**src/rtl/midi_pkg.sv**
```systemverilog
// Shared types, status-byte constants and the message-length lookup for the
// MIDI receive path.
package midi_pkg;

   typedef enum logic [1:0] {
      P_WAIT_STATUS,
      P_WAIT_D1,
      P_WAIT_D2,
      P_SYSEX
   } parser_state_t;

   typedef enum logic [2:0] {
      U_IDLE,
      U_START,
      U_DATA,
      U_STOP,
      U_WAIT_HIGH
   } uart_state_t;

   localparam logic [7:0] CHAN_LO     = 8'h80;
   localparam logic [7:0] SYSEX_START = 8'hF0;
   localparam logic [7:0] SYSEX_END   = 8'hF7;
   localparam logic [7:0] TUNE_REQ    = 8'hF6;
   localparam logic [7:0] RT_LO       = 8'hF8;

   // Data bytes that follow a status byte; 0 for anything carrying no payload.
   function automatic logic [1:0] data_len(input logic [7:0] s);
      logic [1:0] n;
      n = 2'd0;
      if (s >= 8'h80 && s <= 8'hBF)      n = 2'd2;
      else if (s >= 8'hC0 && s <= 8'hDF) n = 2'd1;
      else if (s >= 8'hE0 && s <= 8'hEF) n = 2'd2;
      else if (s == 8'hF1 || s == 8'hF3) n = 2'd1;
      else if (s == 8'hF2)               n = 2'd2;
      return n;
   endfunction

endpackage

```
**src/rtl/midi_rx_parser_if.sv**
```systemverilog
// Message/realtime output bundle of the MIDI receiver, plus FSM debug state.
// Strobes only: msg_valid/rt_valid/framing_err pulse for one cycle with no ready;
// the slave must capture on the strobe, payload holds until the next strobe.
interface midi_rx_parser_if;
   import midi_pkg::*;

   logic [7:0]    status;
   logic [7:0]    data1;
   logic [7:0]    data2;
   logic [1:0]    bytes_cnt;
   logic          msg_valid;
   logic [7:0]    rt_byte;
   logic          rt_valid;
   logic          framing_err;
   parser_state_t pstate;
   uart_state_t   ustate;

   modport master (
      output status, data1, data2, bytes_cnt, msg_valid,
      output rt_byte, rt_valid, framing_err, pstate, ustate
   );

   modport slave (
      input status, data1, data2, bytes_cnt, msg_valid,
      input rt_byte, rt_valid, framing_err, pstate, ustate
   );

endinterface

```
**src/rtl/midi_uart_rx.sv**
```systemverilog
// 8N1 serial receiver: 2-FF synchroniser, mid-bit sampling, framing check.
module midi_uart_rx
   import midi_pkg::*;
#(
   parameter int CLKS_PER_BIT = 3200
) (
   input  logic        clk,
   input  logic        rst,
   input  logic        midi_rx,
   output logic [7:0]  byte_out,
   output logic        byte_valid,
   output logic        framing_err,
   output uart_state_t dbg_state
);

   localparam int CW = $clog2(CLKS_PER_BIT);
   localparam logic [CW-1:0] HALF = CW'(CLKS_PER_BIT / 2);
   localparam logic [CW-1:0] FULL = CW'(CLKS_PER_BIT - 1);

   logic [1:0]    sync_q;
   logic          rx_s;
   uart_state_t   state_q, state_d;
   logic [CW-1:0] cnt_q, cnt_d;
   logic [2:0]    bit_q, bit_d;
   logic [7:0]    shreg_q, shreg_d;

   assign rx_s = sync_q[1];

   always_ff @(posedge clk) begin
      if (rst) begin
         sync_q  <= 2'b11;
         state_q <= U_IDLE;
         cnt_q   <= '0;
         bit_q   <= '0;
         shreg_q <= '0;
      end else begin
         sync_q  <= {sync_q[0], midi_rx};
         state_q <= state_d;
         cnt_q   <= cnt_d;
         bit_q   <= bit_d;
         shreg_q <= shreg_d;
      end
   end

   always_comb begin
      state_d = state_q;
      cnt_d   = cnt_q;
      bit_d   = bit_q;
      shreg_d = shreg_q;
      case (state_q)
         U_IDLE: if (!rx_s) begin
            state_d = U_START;
            cnt_d   = HALF;
         end
         U_START: if (cnt_q == '0) begin
            state_d = rx_s ? U_IDLE : U_DATA;
            cnt_d   = FULL;
            bit_d   = '0;
         end else cnt_d = cnt_q - 1'b1;
         U_DATA: if (cnt_q == '0) begin
            shreg_d = {rx_s, shreg_q[7:1]};
            cnt_d   = FULL;
            bit_d   = bit_q + 1'b1;
            if (bit_q == 3'd7) state_d = U_STOP;
         end else cnt_d = cnt_q - 1'b1;
         U_STOP: if (cnt_q == '0) begin
            state_d = rx_s ? U_IDLE : U_WAIT_HIGH;
         end else cnt_d = cnt_q - 1'b1;
         U_WAIT_HIGH: if (rx_s) state_d = U_IDLE;
         default: state_d = U_IDLE;
      endcase
   end

   always_comb begin
      byte_out    = shreg_q;
      byte_valid  = (state_q == U_STOP) && (cnt_q == '0) && rx_s;
      framing_err = (state_q == U_STOP) && (cnt_q == '0) && !rx_s;
      dbg_state   = state_q;
   end

endmodule

```
**src/rtl/midi_rx_parser.sv**
```systemverilog
// MIDI input stage: deserialises bytes and assembles channel/system-common
// messages with running status, SysEx skipping and realtime pass-through.
module midi_rx_parser
   import midi_pkg::*;
#(
   parameter int CLKS_PER_BIT = 3200
) (
   input  logic clk,
   input  logic rst,
   input  logic midi_rx,
   midi_rx_parser_if.master bus
);

   logic [7:0]  rx_byte;
   logic        byte_valid;
   logic        uart_ferr;
   uart_state_t ustate;

   midi_uart_rx #(.CLKS_PER_BIT(CLKS_PER_BIT)) u_uart (
      .clk        (clk),
      .rst        (rst),
      .midi_rx    (midi_rx),
      .byte_out   (rx_byte),
      .byte_valid (byte_valid),
      .framing_err(uart_ferr),
      .dbg_state  (ustate)
   );

   parser_state_t pstate_q, pstate_d;
   logic [7:0] run_status_q, run_status_d;
   logic       run_valid_q, run_valid_d;
   logic [7:0] cur_status_q, cur_status_d;
   logic [7:0] d1_q, d1_d;
   logic [7:0] status_q, status_d, data1_q, data1_d, data2_q, data2_d;
   logic [1:0] cnt_q, cnt_d;
   logic       msg_valid_q, msg_valid_d;
   logic [7:0] rt_byte_q, rt_byte_d;
   logic       rt_valid_q, rt_valid_d, ferr_q, ferr_d;
   logic [7:0] first_status;

   always_ff @(posedge clk) begin
      if (rst) begin
         pstate_q     <= P_WAIT_STATUS;
         run_status_q <= '0;
         run_valid_q  <= 1'b0;
         cur_status_q <= '0;
         d1_q         <= '0;
         status_q     <= '0;
         data1_q      <= '0;
         data2_q      <= '0;
         cnt_q        <= '0;
         msg_valid_q  <= 1'b0;
         rt_byte_q    <= '0;
         rt_valid_q   <= 1'b0;
         ferr_q       <= 1'b0;
      end else begin
         pstate_q     <= pstate_d;
         run_status_q <= run_status_d;
         run_valid_q  <= run_valid_d;
         cur_status_q <= cur_status_d;
         d1_q         <= d1_d;
         status_q     <= status_d;
         data1_q      <= data1_d;
         data2_q      <= data2_d;
         cnt_q        <= cnt_d;
         msg_valid_q  <= msg_valid_d;
         rt_byte_q    <= rt_byte_d;
         rt_valid_q   <= rt_valid_d;
         ferr_q       <= ferr_d;
      end
   end

   always_comb begin
      pstate_d     = pstate_q;
      run_status_d = run_status_q;
      run_valid_d  = run_valid_q;
      cur_status_d = cur_status_q;
      d1_d         = d1_q;
      status_d     = status_q;
      data1_d      = data1_q;
      data2_d      = data2_q;
      cnt_d        = cnt_q;
      msg_valid_d  = 1'b0;
      rt_byte_d    = rt_byte_q;
      rt_valid_d   = 1'b0;
      ferr_d       = uart_ferr;
      // A data byte in WAIT_STATUS reuses the running status as its header.
      first_status = (pstate_q == P_WAIT_STATUS) ? run_status_q : cur_status_q;
      if (byte_valid) begin
         if (rx_byte >= RT_LO) begin
            rt_byte_d  = rx_byte;
            rt_valid_d = 1'b1;
         end else if (rx_byte >= CHAN_LO) begin
            if (rx_byte == SYSEX_END) begin
               if (pstate_q == P_SYSEX) pstate_d = P_WAIT_STATUS;
            end else if (rx_byte < SYSEX_START) begin
               run_status_d = rx_byte;
               run_valid_d  = 1'b1;
               cur_status_d = rx_byte;
               pstate_d     = P_WAIT_D1;
            end else begin
               run_valid_d = 1'b0;
               pstate_d    = P_WAIT_STATUS;
               if (rx_byte == SYSEX_START) begin
                  pstate_d = P_SYSEX;
               end else if (rx_byte == TUNE_REQ) begin
                  status_d    = rx_byte;
                  data1_d     = '0;
                  data2_d     = '0;
                  cnt_d       = 2'd1;
                  msg_valid_d = 1'b1;
               end else if (data_len(rx_byte) != 2'd0) begin
                  cur_status_d = rx_byte;
                  pstate_d     = P_WAIT_D1;
               end
            end
         end else if (pstate_q == P_WAIT_D2) begin
            status_d    = cur_status_q;
            data1_d     = d1_q;
            data2_d     = rx_byte;
            cnt_d       = 2'd3;
            msg_valid_d = 1'b1;
            pstate_d    = P_WAIT_STATUS;
         end else if (pstate_q == P_WAIT_D1 ||
                      (pstate_q == P_WAIT_STATUS && run_valid_q)) begin
            cur_status_d = first_status;
            if (data_len(first_status) == 2'd1) begin
               status_d    = first_status;
               data1_d     = rx_byte;
               data2_d     = '0;
               cnt_d       = 2'd2;
               msg_valid_d = 1'b1;
               pstate_d    = P_WAIT_STATUS;
            end else begin
               d1_d     = rx_byte;
               pstate_d = P_WAIT_D2;
            end
         end
      end
   end

   always_comb begin
      bus.status      = status_q;
      bus.data1       = data1_q;
      bus.data2       = data2_q;
      bus.bytes_cnt   = cnt_q;
      bus.msg_valid   = msg_valid_q;
      bus.rt_byte     = rt_byte_q;
      bus.rt_valid    = rt_valid_q;
      bus.framing_err = ferr_q;
      bus.pstate      = pstate_q;
      bus.ustate      = ustate;
   end

endmodule

```
**src/flat_wrapper.sv**
```systemverilog
// flat-port wrapper written by rule: the top's interface ports become plain ports
module midi_rx_parser_flat import midi_pkg::*;
#(
   parameter int CLKS_PER_BIT = 3200
)
  (clk, rst, midi_rx, bus_status, bus_data1, bus_data2, bus_bytes_cnt, bus_msg_valid, bus_rt_byte, bus_rt_valid, bus_framing_err, bus_pstate, bus_ustate);
  midi_rx_parser_if bus_i ();
  input  logic clk;
  input  logic rst;
  input  logic midi_rx;
  output wire logic [$bits(bus_i.status)-1:0] bus_status;
  output wire logic [$bits(bus_i.data1)-1:0] bus_data1;
  output wire logic [$bits(bus_i.data2)-1:0] bus_data2;
  output wire logic [$bits(bus_i.bytes_cnt)-1:0] bus_bytes_cnt;
  output wire logic [$bits(bus_i.msg_valid)-1:0] bus_msg_valid;
  output wire logic [$bits(bus_i.rt_byte)-1:0] bus_rt_byte;
  output wire logic [$bits(bus_i.rt_valid)-1:0] bus_rt_valid;
  output wire logic [$bits(bus_i.framing_err)-1:0] bus_framing_err;
  output wire logic [$bits(bus_i.pstate)-1:0] bus_pstate;
  output wire logic [$bits(bus_i.ustate)-1:0] bus_ustate;
  assign bus_status = bus_i.status;
  assign bus_data1 = bus_i.data1;
  assign bus_data2 = bus_i.data2;
  assign bus_bytes_cnt = bus_i.bytes_cnt;
  assign bus_msg_valid = bus_i.msg_valid;
  assign bus_rt_byte = bus_i.rt_byte;
  assign bus_rt_valid = bus_i.rt_valid;
  assign bus_framing_err = bus_i.framing_err;
  assign bus_pstate = bus_i.pstate;
  assign bus_ustate = bus_i.ustate;
  midi_rx_parser #(.CLKS_PER_BIT(CLKS_PER_BIT)) u_core (.clk(clk), .rst(rst), .midi_rx(midi_rx), .bus(bus_i));
endmodule
```
**config.mk**
```make
export PLATFORM = ihp-sg13g2
export DESIGN_NAME = midi_rx_parser_flat
export DESIGN_NICKNAME = d
export VERILOG_FILES = /design/src/rtl/midi_pkg.sv /design/src/rtl/midi_rx_parser_if.sv /design/src/rtl/midi_uart_rx.sv /design/src/rtl/midi_rx_parser.sv /design/src/flat_wrapper.sv
export SDC_FILE = /design/constraint.sdc
export NUM_CORES = 1
export LEC_CHECK = 0
export ABC_AREA = 1
export BUFFER_PORTS_ARGS = -buffer_cell sg13g2_buf_2
export CORE_MARGIN = 24
export CORE_UTILIZATION = 59
export DETAILED_ROUTE_END_ITERATION = 10
export PLACE_DENSITY = 0.82
export SLEW_MARGIN = 40
export SYNTH_ARGS = -nofsm -noshare
export SYNTH_HDL_FRONTEND = slang
export SYNTH_SLANG_ARGS = --single-unit
```
**constraint.sdc**
```tcl
create_clock -name clk -period 2.33 [get_ports clk]
set_input_delay 0.233 -clock clk [delete_from_list [all_inputs] [get_ports clk]]
set_output_delay 0.233 -clock clk [all_outputs]
set_load 0.02 [all_outputs]
```
==> results of run 1 <==
-- final cells by class --
class                           count  area, µm²
Tie cell                           92        668
Inverter                           56        316
Clock buffer                       17        392
Sequential cell                    91       4460
Timing Repair Buffer               79        662
Multi-Input combinational cell    391       3490
Clock inverter                      5       27.2
Fill cell                         682       4160
-- per-stage QoR --
stage               setup slack, ps  utilization [%]
floorplan                       588                -
global placement                282             67.5
detailed placement              144             67.5
CTS                             126             70.5
global route                   6.94             70.6
finish                          195             70.6
-- power groups by stage --
stage | Combinational, W | Clock, W | Sequential, W
finish | 0.000650 | 0.000908 | 0.00235
global route | 0.000733 | 0.000991 | 0.00236
CTS | 0.000637 | 0.000927 | 0.00235
detailed placement | 0.000630 | 0 | 0.00237
global placement | 0.000609 | 0 | 0.00237
floorplan | 0.000514 | 0 | 0.00235
-- how the worst min path moves through the flow --
stage | to | slack (ps) | cells past startpoint
after detailed placement | u_core.u_uart.bit_q[1]$_SDFFE_PP0P_ | 280 | 2
after floorplan | u_core.u_uart.sync_q[1]$_SDFF_PP1_ | 250 | 1
after CTS | u_core.bus.rt_byte[5]$_SDFFE_PP0P_ | 30 | 2
after global placement | u_core.u_uart.sync_q[1]$_SDFF_PP1_ | 260 | 1
final | u_core.bus.rt_byte[5]$_SDFFE_PP0P_ | 40 | 2
after global routing | u_core.u_uart.sync_q[0]$_SDFF_PP1_ | 20 | 2
-- flip-flops by register name, indices dropped and copies added (netlist names), 7 cells and up --
register and cells:
u_core.bus.data1 8, u_core.bus.status 8, u_core.d1_q 8, u_core.cur_status_q 8, u_core.u_uart.cnt_q 12, u_core.u_uart.byte_out 8
u_core.bus.data2 7, u_core.bus.rt_byte 8, u_core.run_status_q 8
-- routing by layer --
layer,GRT usage (%),share of wire [%]
Metal2,20.2,53
Metal3,11.4,42
Metal4,0,4.9
Metal5,0,0.16
-- cells in the final DEF (no fill, tap or decap), types with 3 or more instances in the layout --
cell type  instances
dfrbpq_1          91
nand4_1            8
buf_2             45
and2_1             3
o21ai_1           43
tiehi             91
nor2b_1            9
a21oi_2            5
a21o_1             3
inv_1             59
nor2_1           105
nand3_1           27
buf_8             16
nand2_2            5
xnor2_1            5
nand2b_1           5
nand2_1           63
nor2_2            18
buf_1             33
nor3_1            24
a21oi_1           46
nor3_2            14
-- repair_timing --
item	CTS	global route
resized for setup	0	1
setup buffers	0	1
endpoints found under the setup margin	0	23
-- logic make-up after synthesis --
group | share of synthesized area (%)
AO/OA/AOI/OAI | 10.8
other | 0.168
XOR/XNOR | 0.838
flip-flops | 51.5
AND/OR/NAND/NOR | 28.6
buffers and inverters | 8.11
==> impl_results.md, run 1 <==
- TritonRoute pass-1 iters: 4
- Die Ht: 169 µm
- Ys Warns: 1
- List of most frequent post-synthesis cells: nor2_1, dfrbpq_1, nand2_1, inv_1, a21oi_1
- Achievable Freq: 0.468 GHz
- Total Power: 0.00391 W
- Placed Area: 9570 µm²
- Synth-to-Final Area Change: 15.6%
- Clock latency at the later pin of the worst-skew pair: 340 ps
- Share of cells above drive strength 1: 14.8%
- Critical Path Source Type: register
- Final wirelength: 15.4 mm
- Fin crit period: 2140 ps
- GP Congestion: 0.500
- Critical Path End Type: register
- Worst Hold Launch: rst
- Placed insts: 708
- Mean Syn Cell Area: 15.2 µm²
- DRT antenna net count: 0
- Crit path from: u_core.u_uart.cnt_q[0]$_SDFFE_PP0P_
- CP arrival: 2350 ps
- Fin. Hold Viols: 0
- Worst reg-to-reg setup slack: 190 ps
- Setup CP Type: reg2reg
- Clock network power share: 23.2%
- Final Cycle Share: 91.6%
- Sequential area share after synthesis: 51.5%
- First-pass GRT wire length: 25.4 mm
- Hold Slack: 36.6 ps
- Slew HR: 87.3%
- Final instance area: 10,000 µm²
- Max Slew Vio Count: 0
- Cell Area, Synth: 8660 µm²
- Sequential share of power: 60.1%
- Slowest cell on crit path: nand3_1
- Internal power: 0.00302 W
- Post-synth top area share: 51.5%
- Die Width: 169 µm
- Core Box Area: 14,200 µm²
- Root Buffer: buf_4
- Largest net degree at the start of global routing: 17
- Cts-stage hold buffer count: 0
- Status: finished with violations
- Tap cells: 0
- Maximum VDD drop: 0.00563 V
- Drt first-iter violations: 377
- Via density: 5.51
- Register bit total from synthesis: 91
- Max Cap Viol: 0
- Site Rows: 31
- Fin cells: 731
- Vias: 4,030
- Area leader, netlist: dfrbpq_1
- Input/output buffers: 43
- Initial antenna violation count: 0
- Critical Path Most Common Cell: nor3_2
- Setup TNS: 0 ps
- Crit path to: u_core.bus.data2[1]$_SDFFE_PP0P_
- Most frequent cell after synthesis: nor2_1
- Comb pwr share: 16.6%
- Reg-to-Reg End: u_core.bus.data2[1]$_SDFFE_PP0P_
- P_sw: 0.000892 W
- Pins over their fanout limit: 1
- Leakage power: 309 nW
- Start of the worst register-to-register path: u_core.u_uart.cnt_q[0]$_SDFFE_PP0P_
- Metal2 Wirelength: 8.12 mm
- DRC: 0
- Unrepaired setup endpoints after global routing: false
- H-tree depth: 4
- Critical path depth: 12
- Worst-Margin Slew: 320 ps
- Initial Utilization: 61.1%
- Die area: 28,600 µm²
- Dominant synthesized flop cell: dfrbpq_1
- Vias in the first global route: 3,985
- Final clock skew: 3.87 ps
- Maximum net fanout on the critical path: 8
- IO Pins: 45
- Clk slew on worst S/H paths: 30 ps
- Reg2reg path depth: 12
- CP required: 2540 ps
- GRT overflow: 0
- Crit-path max cell delay: 220 ps
- Metal3 WL: 6.53 mm
- Clk buf depth: 2
- Violated checks: fanout limit
- Distinct cell type count after synthesis: 30
- Sw Ratio: 22.8%
- Synth top area cells: dfrbpq_1, nor2_1, nand2_1
- Ant diodes: 0
- Final Net Count: 731
- Setup violations, final: 0
- TritonCTS clock tree: done
- Power Dens Cells: 391 nW/µm²
- Worst-path cell chain: nor2_2, nand3_1, nor3_2, nand3_1, nor3_2, nand3_1, nor3_2, nand2_2, buf_1, buf_1, nor2_1, nor3_2
- Clk sinks: 91
- Count of mapped cells out of synthesis: 569
- Hpwl dp: 12.2 mm
- DR WL Metal4: 748 µm
- Worst Path Buf+Inv: 2
- DR WL/cell: 21.1 µm
- Min-Delay Path Class: in2reg
- GRT Total Usage: 7.65%
- Total CTS buffers: 17
- Crit path max-delay family: simple AND/OR/NAND/NOR gates
Power figures use the tool's default switching activity.
==> inputs of run 2 (changes only) <==
- ABC_AREA: 1 -> not set
- BUFFER_PORTS_ARGS: -buffer_cell sg13g2_buf_2 -> -buffer_cell sg13g2_buf_1
==> run 2 against run 1 <==
The flow still finishes with violations (fanout limit). Combinational power decreased by 80%. Clock-buffer cell count did not move. Register-to-register slack improved by 220 ps. Final area down 1.8%. Hold slack gained 30 ps. Core utilization is 0.69 points lower. Total power shrank 19%. Critical path depth is 5 lower. Sequential cell count stayed put. Critical path type unchanged.
==> impl_results.md, run 2 <==
- Tap cells: 0 (unchanged)
- Final instance area: 9830 µm² (-1.8%)
- Unrepaired setup endpoints after global routing: false
- Power Dens Cells: 323 nW/µm² (-17%)
- Status: finished with violations
- Final Net Count: 671 (-8.2%)
- Dominant synthesized flop cell: dfrbpq_1
- Maximum net fanout on the critical path: 8 (unchanged)
- Die Width: 168 µm (-0.56%)
- TritonCTS clock tree: done
- Clock latency at the later pin of the worst-skew pair: 340 ps (about the same)
- Leakage power: 306 nW (-0.83%)
- Critical Path End Type: register
- Die area: 28,300 µm² (-1.1%)
- Clk sinks: 91 (unchanged)
- Count of mapped cells out of synthesis: 519 (-8.8%)
- Hold Path Depth: 2 (unchanged)
- Synth-to-Final Area Change: 15.3%
- Worst Hold Launch: midi_rx
- Largest net degree at the start of global routing: 17 (unchanged)
- Most frequent cell after synthesis: dfrbpq_1
- List of most frequent post-synthesis cells: dfrbpq_1, nand2_1, a21oi_1, nor2_1, mux2_1
- Worst-Margin Slew: 395 ps (+75.8 ps)
- Start of the worst register-to-register path: u_core.u_uart.cnt_q[0]$_SDFFE_PP0P_
- Clk buf depth: 2 (unchanged)
- IO Pins: 45 (unchanged)
- Synth top area cells: dfrbpq_1, mux2_1, nand2_1
- CP arrival: 2130 ps (-220 ps)
- DR WL/cell: 22.3 µm (+5.7%)
- Vias in the first global route: 3,967 (-0.45%)
- H-tree depth: 4 (unchanged)
- Area leader, netlist: dfrbpq_1
- Post CTS Setup Buffer Count: 0 (unchanged)
- Final Cycle Share: 82.1% (-9.5 points)
- DRC: 0 (unchanged)
- Final clock skew: 8.20 ps (+4.34 ps)
- Max Slew Vio Count: 0 (unchanged)
- GRT Total Usage: 7.49% (-0.16 points)
- Register bit total from synthesis: 91 (unchanged)
- Vias: 3,894 (-3.4%)
- Largest register FFs: 12 (unchanged)
- Ys Warns: 1 (unchanged)
- Reg2reg path depth: 7 (-5)
- TritonRoute pass-1 iters: 4 (unchanged)
- GRT overflow: 0 (unchanged)
- Share of cells above drive strength 1: 2.98% (-12 points)
- Site Rows: 31 (unchanged)
- Reg-to-Reg End: u_core.d1_q[0]$_SDFFE_PP0P_
- CP required: 2550 ps (about the same)
- DRT antenna net count: 0 (unchanged)
- Reg with most FFs: u_core.u_uart.cnt_q
- Sequential area share after synthesis: 52.3% (+0.81 points)
- Setup violations, final: 0 (unchanged)
- Total CTS buffers: 17 (unchanged)
- GP Congestion: 0.501 (about the same)
- Post-synth top area share: 52.3% (+0.81 points)
- Cts-stage hold buffer count: 0 (unchanged)
- First-pass GRT wire length: 24.6 mm (-3.3%)
- Initial Utilization: 60.6% (-0.47 points)
- Initial antenna violation count: 0 (unchanged)
- Post_cts resized: 0 (unchanged)
- Setup CP Type: reg2reg
- Hpwl dp: 11.7 mm (-3.6%)
- Fin cells: 671 (-8.2%)
- Worst reg-to-reg setup slack: 420 ps (+220 ps)
- Ant diodes: 0 (unchanged)
- Final design utilization: 69.9% (-0.69 points)
- Clk slew on worst S/H paths: 30 ps (about the same)
- Via density: 5.80 (+5.3%)
- Min-Delay Path Class: in2reg
- Achievable Freq: 0.523 GHz (+12%)
- Placed Area: 9410 µm² (-1.7%)
- Core Box Area: 14,100 µm² (-0.79%)
- Root Buffer: buf_4
- Maximum VDD drop: 0.00513 V (-8.8%)
- Input/output buffers: 43 (unchanged)
- Cell Area, Synth: 8530 µm² (-1.6%)
- Most frequent cells in the layout: dfrbpq_1, tiehi, buf_1, nand2_1, a21oi_1
- Hold Slack: 66.9 ps (+30.3 ps)
- Max Cap Viol: 0 (unchanged)
- Slew HR: 84.2% (-3.0 points)
- Hold EP: u_core.u_uart.sync_q[0]$_SDFF_PP1_
- Fill cell count: 682 (unchanged)
- Die Ht: 168 µm (-0.56%)
- Critical Path Source Type: register
- Pins over their fanout limit: 1 (unchanged)
- Violated checks: fanout limit
- Fin crit period: 1910 ps (-222 ps)
- Drt first-iter violations: 299 (-21%)
- Fin. Hold Viols: 0 (unchanged)
- Placed insts: 649 (-8.3%)
- Final wirelength: 15.0 mm (-2.9%)
- Distinct cell type count after synthesis: 31 (+3.3%)
- Setup TNS: 0 ps (unchanged)
- Mean Syn Cell Area: 16.4 µm² (+7.9%)
## run 2: changes by cell type after synthesis, sizes merged, moves of 19 or more
cell	before	now
nor3	38	17
o21ai	43	24
nor2	123	47
mux2	0	35
nand3	27	7
nor2b	9	34
inv	56	17
## run 2: cell type report
type,count,area [µm²],area share [%]
inverters,17,92.5,0.941
multi-input cells,366,3590,36.5
clock buffers,17,392,3.99
clock inverters,5,27.2,0.277
flip-flops and latches,91,4460,45.3
repair buffers,83,602,6.13
tie cells,92,668,6.79
## run 2: critical path: stages, from the launching register on
cell and delay [ps]:
dfrbpq_1 210, nor4_2 270, and4_1 260, nand3_1 300, nor4_2 370, buf_1 220, nand2b_1 110, a21oi_1 60
## run 2: per-layer routing
layer   vias up  global-route usage [%]  routed length (µm)
Metal2     1730                    19.3                7780
Metal3      139                    11.2                6420
Metal4        0                   0.380                 762
Metal1     2025                       -                   -
Metal5        -                       0                   0
## run 2: worst max-delay path by stage
stage | start | to | slack, ps | cells past startpoint
finish | u_core.u_uart.cnt_q[0]$_SDFFE_PP0P_ | u_core.d1_q[0]$_SDFFE_PP0P_ | 420 | 7
detailed placement | u_core.bus.pstate[1]$_SDFFE_PP0P_ | u_core.bus.status[3]$_SDFFE_PP0P_ | 480 | 8
CTS | u_core.u_uart.cnt_q[0]$_SDFFE_PP0P_ | u_core.d1_q[5]$_SDFFE_PP0P_ | 470 | 7
global route | u_core.u_uart.cnt_q[0]$_SDFFE_PP0P_ | u_core.d1_q[2]$_SDFFE_PP0P_ | 260 | 7
global placement | u_core.bus.pstate[1]$_SDFFE_PP0P_ | u_core.bus.status[1]$_SDFFE_PP0P_ | 520 | 8
floorplan | u_core.bus.pstate[0]$_SDFFE_PP0P_ | u_core.bus.status[6]$_SDFFE_PP0P_ | 760 | 10
## run 2: metrics by stage
| stage | setup WS [ps] | total power [W] |
|---|---|---|
| floorplan | 756 | 0.00226 |
| global placement | 520 | 0.00228 |
| detailed placement | 478 | 0.00229 |
| CTS | 466 | 0.00319 |
| global route | 255 | 0.00327 |
| finish | 417 | 0.00318 |
## run 2: cell families (layout without fill, tap and decap cells)
logic type,Yosys count,in the layout,synth area share [%]
AO/OA/AOI/OAI,90,90,10.4
AND/OR/NAND/NOR,240,240,24.1
multiplexers,35,35,7.45
other,2,92,0.170
XOR/XNOR,1,1,0.170
flip-flops,91,91,52.3
buffers and inverters,60,122,5.40
## run 2: power breakdown
group | switching, W | internal (W)
clock | 0.000384 | 0.000524
sequential | 0.00000955 | 0.00213
combinational | 0.0000921 | 0.0000361
==> inputs of run 3 (changes only) <==
- clock period: 2.33 -> 1.77 ns (I/O delays scaled with it)
==> run 3 against run 2 <==
The run still ends with fanout limit unresolved. Largest power group unchanged. Clock-buffer cell count is the same. Routed wire length grew 0.36%. Fmax grew 18%. Die area unchanged. Clock skew is 2.4 ps lower. Critical path depth is 1 lower.
==> impl_results.md, run 3 (synthesized netlist as in run 2, its figures left out) <==
- Clk slew on worst S/H paths: 30 ps (about the same)
- Clock latency at the later pin of the worst-skew pair: 340 ps (about the same)
- Share of cells above drive strength 1: 3.65% (+0.67 points)
- Crit-path max cell delay: 300 ps (-70 ps)
- Core Box Area: 14,100 µm² (unchanged)
- Slowest cell on crit path: or3_1
- Reg with most FFs: u_core.u_uart.cnt_q
- CP required: 1990 ps (-560 ps)
- Site Rows: 31 (unchanged)
- Start of the worst register-to-register path: u_core.u_uart.cnt_q[6]$_SDFFE_PP0P_
- Maximum net fanout on the critical path: 8 (unchanged)
- GRT Total Usage: 7.41% (-0.076 points)
- TritonCTS clock tree: done
- Final Cycle Share: 91.8% (+9.7 points)
- Placed Area: 9510 µm² (+1.0%)
- Die Width: 168 µm (unchanged)
- GRT overflow: 0 (unchanged)
- Clk sinks: 91 (unchanged)
- Final Net Count: 684 (+1.9%)
- Max Slew Vio Count: 0 (unchanged)
- Critical Path End Type: register
- Violated checks: fanout limit
- GRT Max-Usage Layer: Metal2
- GP Congestion: 0.507 (+1.2%)
- Root Buffer: buf_4
- Power Dens Cells: 420 nW/µm² (+30%)
- Vias: 3,988 (+2.4%)
- Final clock skew: 5.77 ps (-2.44 ps)
- Metal4 usage: 0% (-0.38 points)
- Maximum VDD drop: 0.00636 V (+24%)
- Worst-Margin Slew: 413 ps (+17.4 ps)
- Status: finished with violations
- Initial antenna violation count: 0 (unchanged)
- Slew HR: 83.5% (-0.69 points)
- Die area: 28,300 µm² (unchanged)
- Leakage power: 299 nW (-2.6%)
- Final instance area: 9950 µm² (+1.2%)
- DR WL/cell: 22.0 µm (-1.5%)
- Largest register FFs: 12 (unchanged)
- Ant diodes: 0 (unchanged)
- Clk buf depth: 2 (unchanged)
- Setup TNS: 0 ps (unchanged)
- Largest net degree at the start of global routing: 17 (unchanged)
- Tap cells: 0 (unchanged)
- Worst Hold Launch: rst
- Critical Path Source Type: register
- Unrepaired setup endpoints after global routing: false
- Fin. Hold Viols: 0 (unchanged)
- Pins over their fanout limit: 1 (unchanged)
- First-pass GRT wire length: 24.6 mm (-0.17%)
- Most frequent cells in the layout: buf_1, dfrbpq_1, tiehi, nand2_1, a21oi_1
- Hold Slack: 235 ps (+168 ps)
- CP arrival: 1840 ps (-290 ps)
- Initial Utilization: 60.6% (unchanged)
- Die Ht: 168 µm (unchanged)
- Drt first-iter violations: 325 (+8.7%)
- Hpwl dp: 11.7 mm (-0.45%)
- Crit path from: u_core.u_uart.cnt_q[6]$_SDFFE_PP0P_
- Synth-to-Final Area Change: 16.7%
- H-tree depth: 4 (unchanged)
- Input/output buffers: 43 (unchanged)
- Grt Metal2 use: 19.3% (+0.063 points)
- TritonRoute pass-1 iters: 5 (+1)
- Min-Delay Path Class: in2reg
- Achievable Freq: 0.616 GHz (+18%)
- DRC: 0 (unchanged)
- GR Metal3 Demand/Resource: 11.2% (-0.025 points)
- Total CTS buffers: 17 (unchanged)
- Worst-path cell chain: nor3_1, and4_1, nand3_1, or3_1, buf_2, mux2_1
- IO Pins: 45 (unchanged)
- Metal3 WL: 6.50 mm (+1.2%)
- Vias in the first global route: 3,918 (-1.2%)
- DRT antenna net count: 0 (unchanged)
- Setup CP Type: reg2reg
- Final wirelength: 15.0 mm (+0.36%)
- Fin crit period: 1620 ps (-289 ps)
- Setup violations, final: 0 (unchanged)
- DR WL Metal4: 772 µm (+1.3%)
- Via density: 5.83 (+0.47%)
- Metal2 Wirelength: 7.73 mm (-0.68%)
- Max Cap Viol: 0 (unchanged)
- Total Power: 0.00418 W (+32%)
-- run 3: what timing repair did --
action	4_1_cts	5_1_grt
hold endpoints to repair	1	0
hold buffers	1	0
resized for setup	0	1
setup buffers	0	0
endpoints found under the setup margin	0	8
-- run 3: path summary, 6_finish.rpt --
path / endpoint / slack [ps] / cells after the start
max: u_core.bus.status[2]$_SDFFE_PP0P_ / 150 / 6
min: u_core.run_status_q[6]$_SDFFE_PP0P_ / 230 / 3
max reg2reg: u_core.bus.status[2]$_SDFFE_PP0P_ / 150 / 6
min reg2reg: u_core.d1_q[7]$_SDFFE_PP0P_ / 290 / 2
-- run 3: layout make-up --
| type | instances | area [µm²] |
|---|---|---|
| clock inverter | 5 | 27.2 |
| inverter | 17 | 92.5 |
| timing repair buffer | 96 | 713 |
| sequential | 91 | 4460 |
| tie | 92 | 668 |
| multi-input combinational | 366 | 3600 |
| clock buffer | 17 | 392 |
| fill | 674 | 4110 |
-- run 3: routing by layer --
layer	up-vias	part of all wire (%)
Metal1	2052	-
Metal2	1778	51
Metal3	155	43
Metal4	3	5.1
Metal5	-	0.12
-- run 3: report_power, final --
part / internal (W) / switching (W)
sequential: 0.00280 / 0.0000127
combinational: 0.0000525 / 0.000127
clock: 0.000690 / 0.000492
-- run 3: metrics by stage --
step,setup WS (ps),util [%],instances
3_5_place_dp,135,67.6,661
6_report,146,70.7,684
2_1_floorplan,196,-,609
5_1_grt,32.9,70.7,684
4_1_cts,92.5,70.7,684
3_3_place_gp,162,67.6,661
-- run 3: critical path, delay by kind of cell (launching register included) --
kind / cells / cell delay (ps)
DFF: 1 / 210
and+or+nand+nor: 4 / 960
buffers and inverters: 1 / 180
muxes: 1 / 150
